===== src/rtl/wave_analyzer.sv =====
// Hysteresis-based period and peak analyser for a sampled periodic waveform.
// Each rising LO->HI crossing closes a cycle and publishes its length, max and min.
//
// state | meaning
// IDLE  | waiting for a sample at or below LO
// SEEK  | armed below LO, waiting for the first rising event
// MEAS  | locked; counting samples and tracking extremes between rising events
module wave_analyzer #(
  parameter logic [9:0] MID   = 10'd512,
  parameter logic [9:0] HYST  = 10'd16,
  parameter int         CNT_W = 16
) (
  input  logic             clk,
  input  logic             rst,
  input  logic [9:0]       data_in,
  input  logic             data_in_en,
  output logic [CNT_W-1:0] period,
  output logic [9:0]       vmax,
  output logic [9:0]       vmin,
  output logic             result_valid,
  output logic             timeout,
  output logic             locked
);

  localparam logic [9:0]       LO      = MID - HYST;
  localparam logic [9:0]       HI      = MID + HYST;
  localparam logic [CNT_W-1:0] CNT_MAX = '1;
  localparam logic [CNT_W-1:0] CNT_ONE = CNT_W'(1);

  typedef enum logic [1:0] {IDLE, SEEK, MEAS} state_t;

  state_t           state_q;
  logic             below_q;
  logic [CNT_W-1:0] cnt_q;
  logic [9:0]       run_max_q, run_min_q;
  logic [CNT_W-1:0] period_q;
  logic [9:0]       vmax_q, vmin_q;
  logic             result_valid_q, timeout_q;

  logic is_low, is_rise;
  logic [9:0] run_max_d, run_min_d;

  always_comb begin
    is_low    = (data_in <= LO);
    is_rise   = below_q && (data_in >= HI);
    run_max_d = (data_in > run_max_q) ? data_in : run_max_q;
    run_min_d = (data_in < run_min_q) ? data_in : run_min_q;
  end

  always_ff @(posedge clk or posedge rst) begin
    if (rst) begin
      state_q        <= IDLE;
      below_q        <= 1'b0;
      cnt_q          <= '0;
      run_max_q      <= 10'h000;
      run_min_q      <= 10'h3FF;
      period_q       <= '0;
      vmax_q         <= 10'h000;
      vmin_q         <= 10'h000;
      result_valid_q <= 1'b0;
      timeout_q      <= 1'b0;
    end else begin
      result_valid_q <= 1'b0;
      timeout_q      <= 1'b0;
      if (data_in_en) begin
        if (is_low) begin
          below_q <= 1'b1;
        end else if (is_rise) begin
          below_q <= 1'b0;
        end
        case (state_q)
          IDLE: begin
            if (is_low) state_q <= SEEK;
          end
          SEEK: begin
            if (is_rise) begin
              state_q   <= MEAS;
              cnt_q     <= CNT_ONE;
              run_max_q <= data_in;
              run_min_q <= data_in;
            end
          end
          MEAS: begin
            if (is_rise) begin
              // the event sample opens the next cycle, so it is not part of this result
              period_q       <= cnt_q;
              vmax_q         <= run_max_q;
              vmin_q         <= run_min_q;
              result_valid_q <= 1'b1;
              cnt_q          <= CNT_ONE;
              run_max_q      <= data_in;
              run_min_q      <= data_in;
            end else if (cnt_q == CNT_MAX) begin
              timeout_q <= 1'b1;
              state_q   <= IDLE;
              below_q   <= 1'b0;
            end else begin
              cnt_q     <= cnt_q + CNT_ONE;
              run_max_q <= run_max_d;
              run_min_q <= run_min_d;
            end
          end
          default: state_q <= IDLE;
        endcase
      end
    end
  end

  assign period       = period_q;
  assign vmax         = vmax_q;
  assign vmin         = vmin_q;
  assign result_valid = result_valid_q;
  assign timeout      = timeout_q;
  assign locked       = (state_q == MEAS);

endmodule

===== config.mk =====
export PLATFORM = ihp-sg13g2
export DESIGN_NAME = wave_analyzer
export DESIGN_NICKNAME = d
export VERILOG_FILES = /design/src/rtl/wave_analyzer.sv
export SDC_FILE = /design/constraint.sdc
export NUM_CORES = 1
export LEC_CHECK = 0
export ABC_AREA = 1
export BUFFER_PORTS_ARGS = -buffer_cell sg13g2_buf_2
export CAP_MARGIN = 20
export CORE_UTILIZATION = 45
export CTS_BUF_LIST = sg13g2_buf_8
export CTS_CLUSTER_SIZE = 5
export DETAILED_ROUTE_END_ITERATION = 10
export PLACE_DENSITY = 0.62
export SLEW_MARGIN = 0
export SYNTH_ARGS = -nofsm -noshare
export SYNTH_HDL_FRONTEND = slang
export SYNTH_SLANG_ARGS = --single-unit

===== constraint.sdc =====
create_clock -name clk -period 2.9 [get_ports clk]
set_clock_uncertainty 0.05 [all_clocks]
set_input_delay 0.58 -clock clk [delete_from_list [all_inputs] [get_ports clk]]
set_output_delay 0.58 -clock clk [all_outputs]
set_load 0.005 [all_outputs]

==> flow_metrics.py, run 1 <==
metrics = {
    "floorplanning": {
        "die_h_um": 158,
        "num_rows": 32,
        "nWellTaps": 0,
        "die-area_mm2": 0.0251,
        "coreArea_mm2": 0.0149,
        "initial_core_util_pct": 46.1,
        "ios": 52,
        "die_w_um": 158,
    },
    "timing": {
        "fmax_mhz": 419,
        "finalWorstSetupSlack_ns": 0.514,
        "min_period_ns": 2.39,
        "hold_viol": 0,
        "rsz0062_at_grt": "no",
        "setup_tns_ns": 0,
        "tightestPinTransition_ns": 0.345,
        "relSlewSlack_pct": 86.2,
        "slew_violations": 0,
        "fanout_violations": 1,
        "finalCritPeriodShare_pct": 82.3,
        "setup_viol": 0,
    },
    "synth": {
        "synthesis.area_mm2": 0.00685,
        "synth_comb_area_leader": "simple AND/OR/NAND/NOR gates",
        "synthXorXnorAreaFrac_pct": 1.06,
        "yosysWarningCount": 1,
        "ys_types": 25,
        "ys_seq_elements": 77,
        "synth_area_per_cell_um2": 15.4,
        "synth_top_area_cell": "dfrbpq_1",
        "synth.area.mux_share_pct": 1.06,
        "ys_top_cells_by_area": "dfrbpq_1 (55%), nand2_1 (13%), o21ai_1 (8.2%)",
        "syn-num-nets": 459,
        "netlist_instances": 446,
        "synth_top_cell_area_share_pct": 55.1,
        "synthSimpleGateAreaFrac_pct": 25.7,
        "synth_compound_area_share_pct": 9.98,
        "seq_area_frac_synth_pct": 55.1,
    },
    "layout": {
        "synthToLayoutAreaGrowth_pct": 13.9,
        "drive_gt1_share_pct": 15.6,
        "diodes": 0,
        "final_area_mm2": 0.00780,
        "nNetsFinal": 545,
    },
    "clocking": {
        "insertion_delay_ns": 0.23,
        "clk_pin_slew_ns": 0.03,
        "tritoncts": "done",
        "cts_max_path_buffers": 2,
        "htree_num_levels": 4,
        "cts_resized": 0,
        "clockRootBuffer": "buf_8",
        "cts.sinks": 77,
        "cts_buffers": 17,
        "cts_setup_buffers": 0,
        "cts_hold_buffers": 0,
    },
    "drt": {
        "drt_first_pass_iters": 5,
        "wl_um": 12600,
        "route.detailed.drc": 0,
        "metal2Wirelength_um": 6720,
        "wl_per_cell_um": 23.6,
        "vias": 3191,
        "ant_nets": 0,
        "first_iter_violations": 132,
        "avgViaCountPerCell": 5.99,
        "metal4_length_um": 240,
        "route.metal3.wl_um": 5640,
    },
    "placed_design": {
        "port_buffers": 51,
        "dp_worst_setup_slack_ns": 0.500,
        "place_hpwl_um": 9830,
        "gp_congestion": 0.508,
        "placed_cell_area_mm2": 0.00738,
    },
    "run_status": {
        "status": "finished with violations",
        "failed_checks": "max-fanout violations",
    },
    "global_routing": {
        "grt.metal3_usage_pct": 11.6,
        "busiest_layer": "Metal2",
        "grt_pass1_wl_um": 20300,
        "grt_pass1_vias": 3280,
        "grt_max_degree": 17,
        "antenna_found_initial": 0,
        "track_usage_pct": 7.16,
        "overflow": 0,
        "grt.metal2_usage_pct": 17.8,
        "use_metal4_pct": 0,
    },
    "setup_path": {
        "endpoint_kind": "register",
        "arrival_ns": 2.44,
        "cp_data_required_time_ns": 2.95,
        "startpoint_type": "register",
        "path_max_fanout": 7,
        "path_class": "reg -> reg",
    },
    "power_and_ir_drop": {
        "powerDensity_mw_per_mm2": 428,
        "p_sw_share_pct": 22.8,
        "p_leak_uw": 0.473,
        "pwr-share-clk_pct": 20.9,
        "irDropWorstVdd_uv": 5870,
        "intPower_uw": 2580,
        "p_seq_share_pct": 60.5,
        "combPwrFrac_pct": 18.5,
        "p_switching_uw": 761,
    },
    "run": {
        "drv_cap": 0,
    },
    "worst_hold_path": {
        "hold_path_class": "reg -> reg",
    },
}
-- layout make-up --
cell class / count / area (um2)
timing repair buffer: 87 / 726
sequential: 77 / 3770
fill: 881 / 7060
multi-input combinational: 295 / 2590
clock inverter: 3 / 16.3
inverter: 54 / 296
clock buffer: 17 / 401
-- Yosys cell counts, drive strengths merged --
library cell,n
a21o,1
a21oi,6
a22oi,5
and4,1
buf,20
dfrbpq,77
inv,54
mux2,4
nand2,128
nand2b,8
nand3,15
nand4,23
nor2,22
nor2b,3
nor3,10
nor4,2
o21ai,62
xnor2,5
-- registers in the layout, indices dropped and copies added (netlist names) --
| name | cells |
|---|---|
| run_max_q | 10 |
| state_q | 2 |
| period | 16 |
| below_q | 1 |
| run_min_q | 10 |
| cnt_q | 16 |
| timeout | 1 |
| vmax | 10 |
| vmin | 10 |
| result_valid | 1 |
-- layout by cell type, fill, tap and decap left out, types with 8 or more instances in the layout --
cell | netlist | final
nand2_2 | 9 | 9
nand2b_1 | 8 | 8
nand2_1 | 119 | 119
buf_2 | 4 | 52
dfrbpq_1 | 77 | 77
inv_1 | 53 | 56
nand3_1 | 15 | 15
o21ai_1 | 62 | 62
nor2_1 | 21 | 21
nand4_1 | 23 | 23
buf_8 | 2 | 17
buf_1 | 13 | 35
-- routing by layer --
layer | part of all wire, % | vias to the layer above
Metal2 | 53 | 1455
Metal3 | 45 | 44
Metal4 | 1.9 | 0
Metal1 | - | 1692
Metal5 | 0 | -
-- power by group through the flow --
stage / sequential, uW / combinational (uW) / clock (uW)
final: 2020 / 619 / 699
after CTS: 2020 / 629 / 715
after global placement: 2030 / 611 / 0
after global routing: 2050 / 710 / 755
after detailed placement: 2030 / 624 / 0
after floorplan: 2000 / 378 / 0
-- worst max-delay path, cell delays in order (launching register included) --
cell and delay, ns:
dfrbpq_1 0.22, nand2_2 0.09, nor3_2 0.17, nand4_1 0.29, nor3_2 0.20, nand4_1 0.25
nor3_2 0.13, nand4_1 0.33, nand3_1 0.25, buf_1 0.18, nand2_1 0.07, nand2_1 0.04
-- final timing paths --
check	startpoint	to	slack, ns	depth (start not counted)
max	cnt_q[0]	run_max_q[7]	0.51	11
min	period[10]	period[10]	0.24	2
max reg2reg	cnt_q[0]	run_max_q[7]	0.51	11
min reg2reg	period[10]	period[10]	0.24	2
max in group asynchronous	rst	period[3]	1.45	5
min in group asynchronous	rst	result_valid	0.61	2
-- metrics by stage --
stage | cells | power [uW] | hold slack (ns) | util [%]
after floorplan | 446 | 2380 | 0.216 | -
after global placement | 513 | 2640 | 0.227 | 49.7
after detailed placement | 513 | 2660 | 0.230 | 49.7
after CTS | 533 | 3370 | 0.241 | 52.5
after global routing | 533 | 3510 | 0.249 | 52.5
final | 533 | 3340 | 0.236 | 52.5
-- cells by family after synthesis --
group,count (synthesis)
xor gates and xnor gates,5
DFF,77
and+or+nand+nor,212
muxes,4
AOI/OAI and AO/OA,74
buffers and inverters,74
Note: power is estimated with default switching activity, not from simulation.
==> run 2: changes to the inputs <==
clock period = 2.3 ns   (was 2.9 ns; I/O delays follow)
==> run 2 against run 1 <==
  * The run still ends with max-fanout violations unresolved
  * First-iteration DRC count rose by 40%
  * Flip-flop and latch count did not move
  * Critical path depth rose by 4
  * Fmax rose by 16%
  * Via count fell by 0.53%
  * Worst setup slack got worse by 0.26 ns
  * Global-route usage fell by 0.14 points
  * Largest cell class unchanged
  * Largest power group unchanged
==> flow_metrics.py, run 2 (synthesis gave the netlist of run 1 again) <==
metrics = {
    "layout": {
        "final_common_cell": "nand2_1",
        "final_area_mm2": 0.00789,
        "nNetsFinal": 554,
        "seq_area_mm2": 0.00377,
        "instances_no_fill": 542,
        "fill_cells": 853,
        "diodes": 0,
        "multi_input_area_mm2": 0.00259,
        "drive_gt1_share_pct": 16.6,
        "final_cell_mix": "nand2_1 (119), dfrbpq_1 (77), o21ai_1 (62)",
        "synthToLayoutAreaGrowth_pct": 15.2,
    },
    "worst_hold_path": {
        "hold_path_class": "reg -> reg",
        "whs_endpoint": "run_max_q[7]",
        "hp-start": "run_max_q[7]",
        "min_path_cells": 2,
    },
    "timing": {
        "slew_violations": 0,
        "finalWorstSetupSlack_ns": 0.250,
        "fmax_mhz": 488,
        "setup_tns_ns": 0,
        "tightestPinTransition_ns": 0.333,
        "setup_viol": 0,
        "finalCritPeriodShare_pct": 89.1,
        "fanout_violations": 1,
        "hold_viol": 0,
        "min_period_ns": 2.05,
        "rsz0062_at_grt": "no",
        "relSlewSlack_pct": 86.7,
    },
    "power_and_ir_drop": {
        "p_sw_share_pct": 22.5,
        "p_leak_uw": 0.476,
        "combPwrFrac_pct": 18.3,
        "powerDensity_mw_per_mm2": 532,
        "pwr-share-clk_pct": 21.1,
        "p_seq_share_pct": 60.6,
        "irDropWorstVdd_uv": 5630,
        "intPower_uw": 3250,
        "fin_total_pwr_uw": 4200,
        "p_switching_uw": 946,
    },
    "clocking": {
        "insertion_delay_ns": 0.22,
        "cts_buffers": 17,
        "htree_num_levels": 4,
        "cts_max_path_buffers": 2,
        "cts_hold_buffers": 0,
        "tritoncts": "done",
        "cts.sinks": 77,
        "clk_pin_slew_ns": 0.03,
        "clockRootBuffer": "buf_8",
    },
    "setup_path": {
        "critPathSlowestCell": "dfrbpq_1",
        "arrival_ns": 2.10,
        "cp_data_required_time_ns": 2.35,
        "path_class": "reg -> reg",
        "reg2regPathDepth": 15,
        "cp-startpoint": "cnt_q[1]",
        "crit_path_max_incr_delay_ns": 0.24,
        "reg2reg_slack_ns": 0.25,
        "worstReg2RegEnd": "cnt_q[8]",
        "r2r-start": "cnt_q[1]",
        "startpoint_type": "register",
        "endpoint_kind": "register",
        "crit_path_cell_trace": "nand2_2 -> nor3_2 -> nand4_1 -> buf_2 -> nor3_2 -> nand4_1 -> buf_2 -> buf_1 -> nor2_1 -> nand2_1 -> nor2_2 -> nand2_2 -> nand3_1 -> buf_1 -> o21ai_1",
        "path_max_fanout": 6,
    },
    "floorplanning": {
        "coreArea_mm2": 0.0149,
        "die_w_um": 158,
        "nWellTaps": 0,
        "die-area_mm2": 0.0251,
        "num_rows": 32,
        "initial_core_util_pct": 46.1,
        "ios": 52,
        "die_h_um": 158,
    },
    "placed_design": {
        "dp_worst_setup_slack_ns": 0.137,
        "port_buffers": 51,
        "placed_cell_area_mm2": 0.00744,
        "place_hpwl_um": 9580,
        "dp_cells": 518,
        "gp_congestion": 0.499,
    },
    "global_routing": {
        "grt_pass1_wl_um": 19900,
        "grt.metal2_usage_pct": 17.3,
        "grt.metal3_usage_pct": 11.4,
        "antenna_found_initial": 0,
        "track_usage_pct": 7.03,
        "grt_max_degree": 17,
        "grt_pass1_vias": 3167,
        "use_metal4_pct": 0,
        "overflow": 0,
        "busiest_layer": "Metal2",
    },
    "drt": {
        "drt_first_pass_iters": 4,
        "ant_nets": 0,
        "route.detailed.drc": 0,
        "wl_um": 12300,
        "first_iter_violations": 185,
        "wl_per_cell_um": 22.8,
        "avgViaCountPerCell": 5.86,
        "vias": 3174,
    },
    "run_status": {
        "failed_checks": "max-fanout violations",
        "status": "finished with violations",
    },
    "run": {
        "drv_cap": 0,
    },
}
## run 2: changes by cell type in the layout (fill, tap and decap cells not counted), sizes merged
cell / delta
buf: +9
## run 2: cell type report
cell class | count | area share [%]
flip-flops and latches | 77 | 47.8
clock inverters | 3 | 0.207
repair buffers | 96 | 10.3
clock buffers | 17 | 5.08
multi-input cells | 295 | 32.8
inverters | 54 | 3.75
## run 2: critical path, delay by kind of cell, from the launching register on
kind                   cells  cell delay, ns
AND/OR/NAND/NOR           10            1.09
buffers and inverters      4            0.49
flip-flops                 1            0.24
AO/OA/AOI/OAI              1            0.08
## run 2: stage by stage
| stage | hold slack, ns | util [%] |
|---|---|---|
| finish | 0.237 | 53.1 |
| detailed placement | 0.231 | 50.0 |
| global placement | 0.226 | 50.0 |
| global route | 0.255 | 53.1 |
| CTS | 0.239 | 52.8 |
| floorplan | 0.216 | - |
## run 2: worst max-delay path by stage
stage,to,slack [ns],cells after the start
after CTS,run_min_q[1],0.11,13
after floorplan,below_q,0.24,1
after global routing,run_min_q[2],0.06,15
after global placement,run_min_q[6],0.19,13
final,cnt_q[8],0.25,15
after detailed placement,run_min_q[1],0.14,13
## run 2: routing by layer
| metal | vias up | wire length (um) |
|---|---|---|
| Metal1 | 1715 | - |
| Metal2 | 1404 | 6500 |
| Metal3 | 55 | 5500 |
| Metal4 | 0 | 343 |
| Metal5 | - | 0 |
## run 2: what timing repair did
| item | in CTS | in global routing |
|---|---|---|
| setup buffers | 0 | 4 |
| setup endpoints to repair | 0 | 23 |
| gates resized for setup | 0 | 1 |
## run 2: power by group through the flow
stage | Clock, uW | Sequential, uW | Combinational, uW
6_report | 884 | 2540 | 769
3_5_place_dp | 0 | 2560 | 778
4_1_cts | 901 | 2550 | 781
3_3_place_gp | 0 | 2560 | 767
5_1_grt | 952 | 2590 | 882
2_1_floorplan | 0 | 2530 | 477
==> run 3: changes to the inputs <==
BUFFER_PORTS_ARGS = not set   (was -buffer_cell sg13g2_buf_2)
CORE_MARGIN = 20   (was not set)
DONT_BUFFER_PORTS = 1   (was not set)
PLACE_DENSITY = 0.58   (was 0.62)
==> run 3 against run 2 <==
  * The run still ends with max-fanout violations unresolved
  * Worst setup slack lost 0.022 ns
  * Register-to-register slack lost 0.02 ns
  * Flip-flop and latch count is the same
  * Clock-buffer cell count is the same
  * Combinational power shrank 24%
  * Worst hold slack gained 0.0014 ns
  * Cell count shrank 9.8%
  * Fmax shrank 1.1%
  * Sequential share of layout area grew 3.1 points
  * Via count shrank 6.5%
  * Critical endpoint is now run_max_q[7]
  * Largest cell class unchanged
  * Largest power group unchanged
  * Highest routed layer is now Metal5
==> flow_metrics.py, run 3 (synthesis gave the netlist of run 1 again) <==
metrics = {
    "timing": {
        "setup_viol": 0,
        "relSlewSlack_pct": 85.2,
        "slew_violations": 0,
        "fmax_mhz": 483,
        "worst_hold_slack_ns": 0.239,
        "hold_viol": 0,
        "fanout_violations": 1,
        "tightestPinTransition_ns": 0.370,
        "setup_tns_ns": 0,
        "finalCritPeriodShare_pct": 90.1,
        "rsz0062_at_grt": "no",
        "min_period_ns": 2.07,
    },
    "floorplanning": {
        "die_w_um": 163,
        "die_h_um": 163,
        "coreArea_mm2": 0.0144,
        "nWellTaps": 0,
        "ios": 52,
        "initial_core_util_pct": 47.6,
        "die-area_mm2": 0.0267,
        "num_rows": 31,
    },
    "layout": {
        "nNetsFinal": 501,
        "drive_gt1_share_pct": 7.36,
        "synthToLayoutAreaGrowth_pct": 8.19,
        "final_cell_mix": "nand2_1 (119), dfrbpq_1 (77), o21ai_1 (62)",
        "final_common_cell": "nand2_1",
        "diodes": 0,
    },
    "clocking": {
        "clockRootBuffer": "buf_8",
        "cts.sinks": 77,
        "cts_max_path_buffers": 2,
        "htree_num_levels": 4,
        "insertion_delay_ns": 0.23,
        "cts_hold_buffers": 0,
        "tritoncts": "done",
        "clk_pin_slew_ns": 0.03,
        "cts_buffers": 17,
    },
    "setup_path": {
        "path_class": "reg -> reg",
        "endpoint_kind": "register",
        "r2r-start": "cnt_q[1]",
        "arrival_ns": 2.12,
        "reg2regPathDepth": 12,
        "path_max_fanout": 8,
        "cp_data_required_time_ns": 2.35,
        "reg2reg_slack_ns": 0.23,
        "startpoint_type": "register",
        "worstReg2RegEnd": "run_max_q[7]",
    },
    "drt": {
        "drt_first_pass_iters": 4,
        "wl_per_cell_um": 24.6,
        "wl_um": 12000,
        "avgViaCountPerCell": 6.07,
        "first_iter_violations": 99,
        "vias": 2968,
        "ant_nets": 0,
        "route.detailed.drc": 0,
    },
    "global_routing": {
        "overflow": 0,
        "antenna_found_initial": 0,
        "grt_max_degree": 17,
        "track_usage_pct": 6.35,
        "grt.metal2_usage_pct": 14.1,
        "grt_pass1_vias": 3042,
        "busiest_layer": "Metal2",
        "grt.metal3_usage_pct": 11.5,
        "grt_pass1_wl_um": 19000,
        "use_metal4_pct": 0,
    },
    "run_status": {
        "failed_checks": "max-fanout violations",
        "status": "finished with violations",
    },
    "placed_design": {
        "port_buffers": 0,
        "gp_congestion": 0.494,
        "place_hpwl_um": 9320,
    },
    "power_and_ir_drop": {
        "p_switching_uw": 898,
        "p_sw_share_pct": 22.2,
        "fin_total_pwr_uw": 4040,
        "irDropWorstVdd_uv": 12200,
        "p_leak_uw": 0.468,
        "combPwrFrac_pct": 14.5,
        "powerDensity_mw_per_mm2": 546,
        "intPower_uw": 3150,
        "pwr-share-clk_pct": 21.9,
        "p_seq_share_pct": 63.6,
    },
    "worst_hold_path": {
        "hp-start": "run_max_q[5]",
        "whs_endpoint": "run_max_q[5]",
        "min_path_cells": 2,
        "hold_path_class": "reg -> reg",
    },
    "run": {
        "drv_cap": 0,
    },
}
-- run 3: changes by cell type in the layout (fill, tap and decap cells not counted), sizes merged --
cell	delta
buf	-53
-- run 3: area by class of cell --
| class | count | area [um2] |
|---|---|---|
| inverters | 54 | 296 |
| clock buffers | 17 | 401 |
| flip-flops and latches | 77 | 3770 |
| repair buffers | 43 | 336 |
| clock inverters | 3 | 16.3 |
| multi-input cells | 295 | 2590 |
| fillers | 842 | 6990 |
-- run 3: per-layer routing --
metal	vias up	routed length, um	share of wire, %
Metal1	1598	-	-
Metal2	1323	5860	49
Metal3	43	5930	49
Metal4	4	220	1.8
Metal5	-	32	0.27
-- run 3: repair_timing --
| item | CTS | global route |
|---|---|---|
| setup endpoints to repair | 0 | 16 |
| setup buffers | 0 | 1 |
| endpoints found under the hold margin | 0 | 0 |
| resized for setup | 0 | 1 |
-- run 3: worst max-delay path: stages, from the launching register on --
cell      delay (ns)
dfrbpq_1        0.23
nand2_2         0.10
nor3_2          0.16
nand4_1         0.22
nor3_2          0.19
nand4_1         0.18
nor3_2          0.11
nand4_1         0.19
buf_1           0.13
buf_1           0.14
buf_1           0.14
nand4_1         0.06
nand2_1         0.06
-- run 3: metrics by stage --
step / cells / utilization (%) / cell area (um2) / worst slack (ns)
3_3_place_gp: 468 / 48.5 / 6980 / 0.272
4_1_cts: 488 / 51.4 / 7400 / 0.214
6_report: 489 / 51.5 / 7410 / 0.228
3_5_place_dp: 468 / 48.5 / 6980 / 0.228
2_1_floorplan: 446 / - / 6850 / 0.244
5_1_grt: 489 / 51.5 / 7410 / 0.000919
-- run 3: worst max path at each step --
stage | from | endpoint | cells after the start
final | cnt_q[1] | run_max_q[7] | 12
after global routing | cnt_q[1] | run_max_q[6] | 12
after CTS | cnt_q[1] | run_max_q[6] | 12
after detailed placement | cnt_q[1] | run_max_q[7] | 12
after global placement | cnt_q[0] | run_max_q[7] | 12
after floorplan | rst | below_q | 1
-- run 3: power groups by stage --
stage                     Sequential [uW]  Combinational (uW)  Clock, uW
after floorplan                      2530                 477          0
after global placement               2600                 573          0
after detailed placement             2610                 586          0
after CTS                            2590                 590        910
after global routing                 2620                 678        959
final                                2570                 588        885
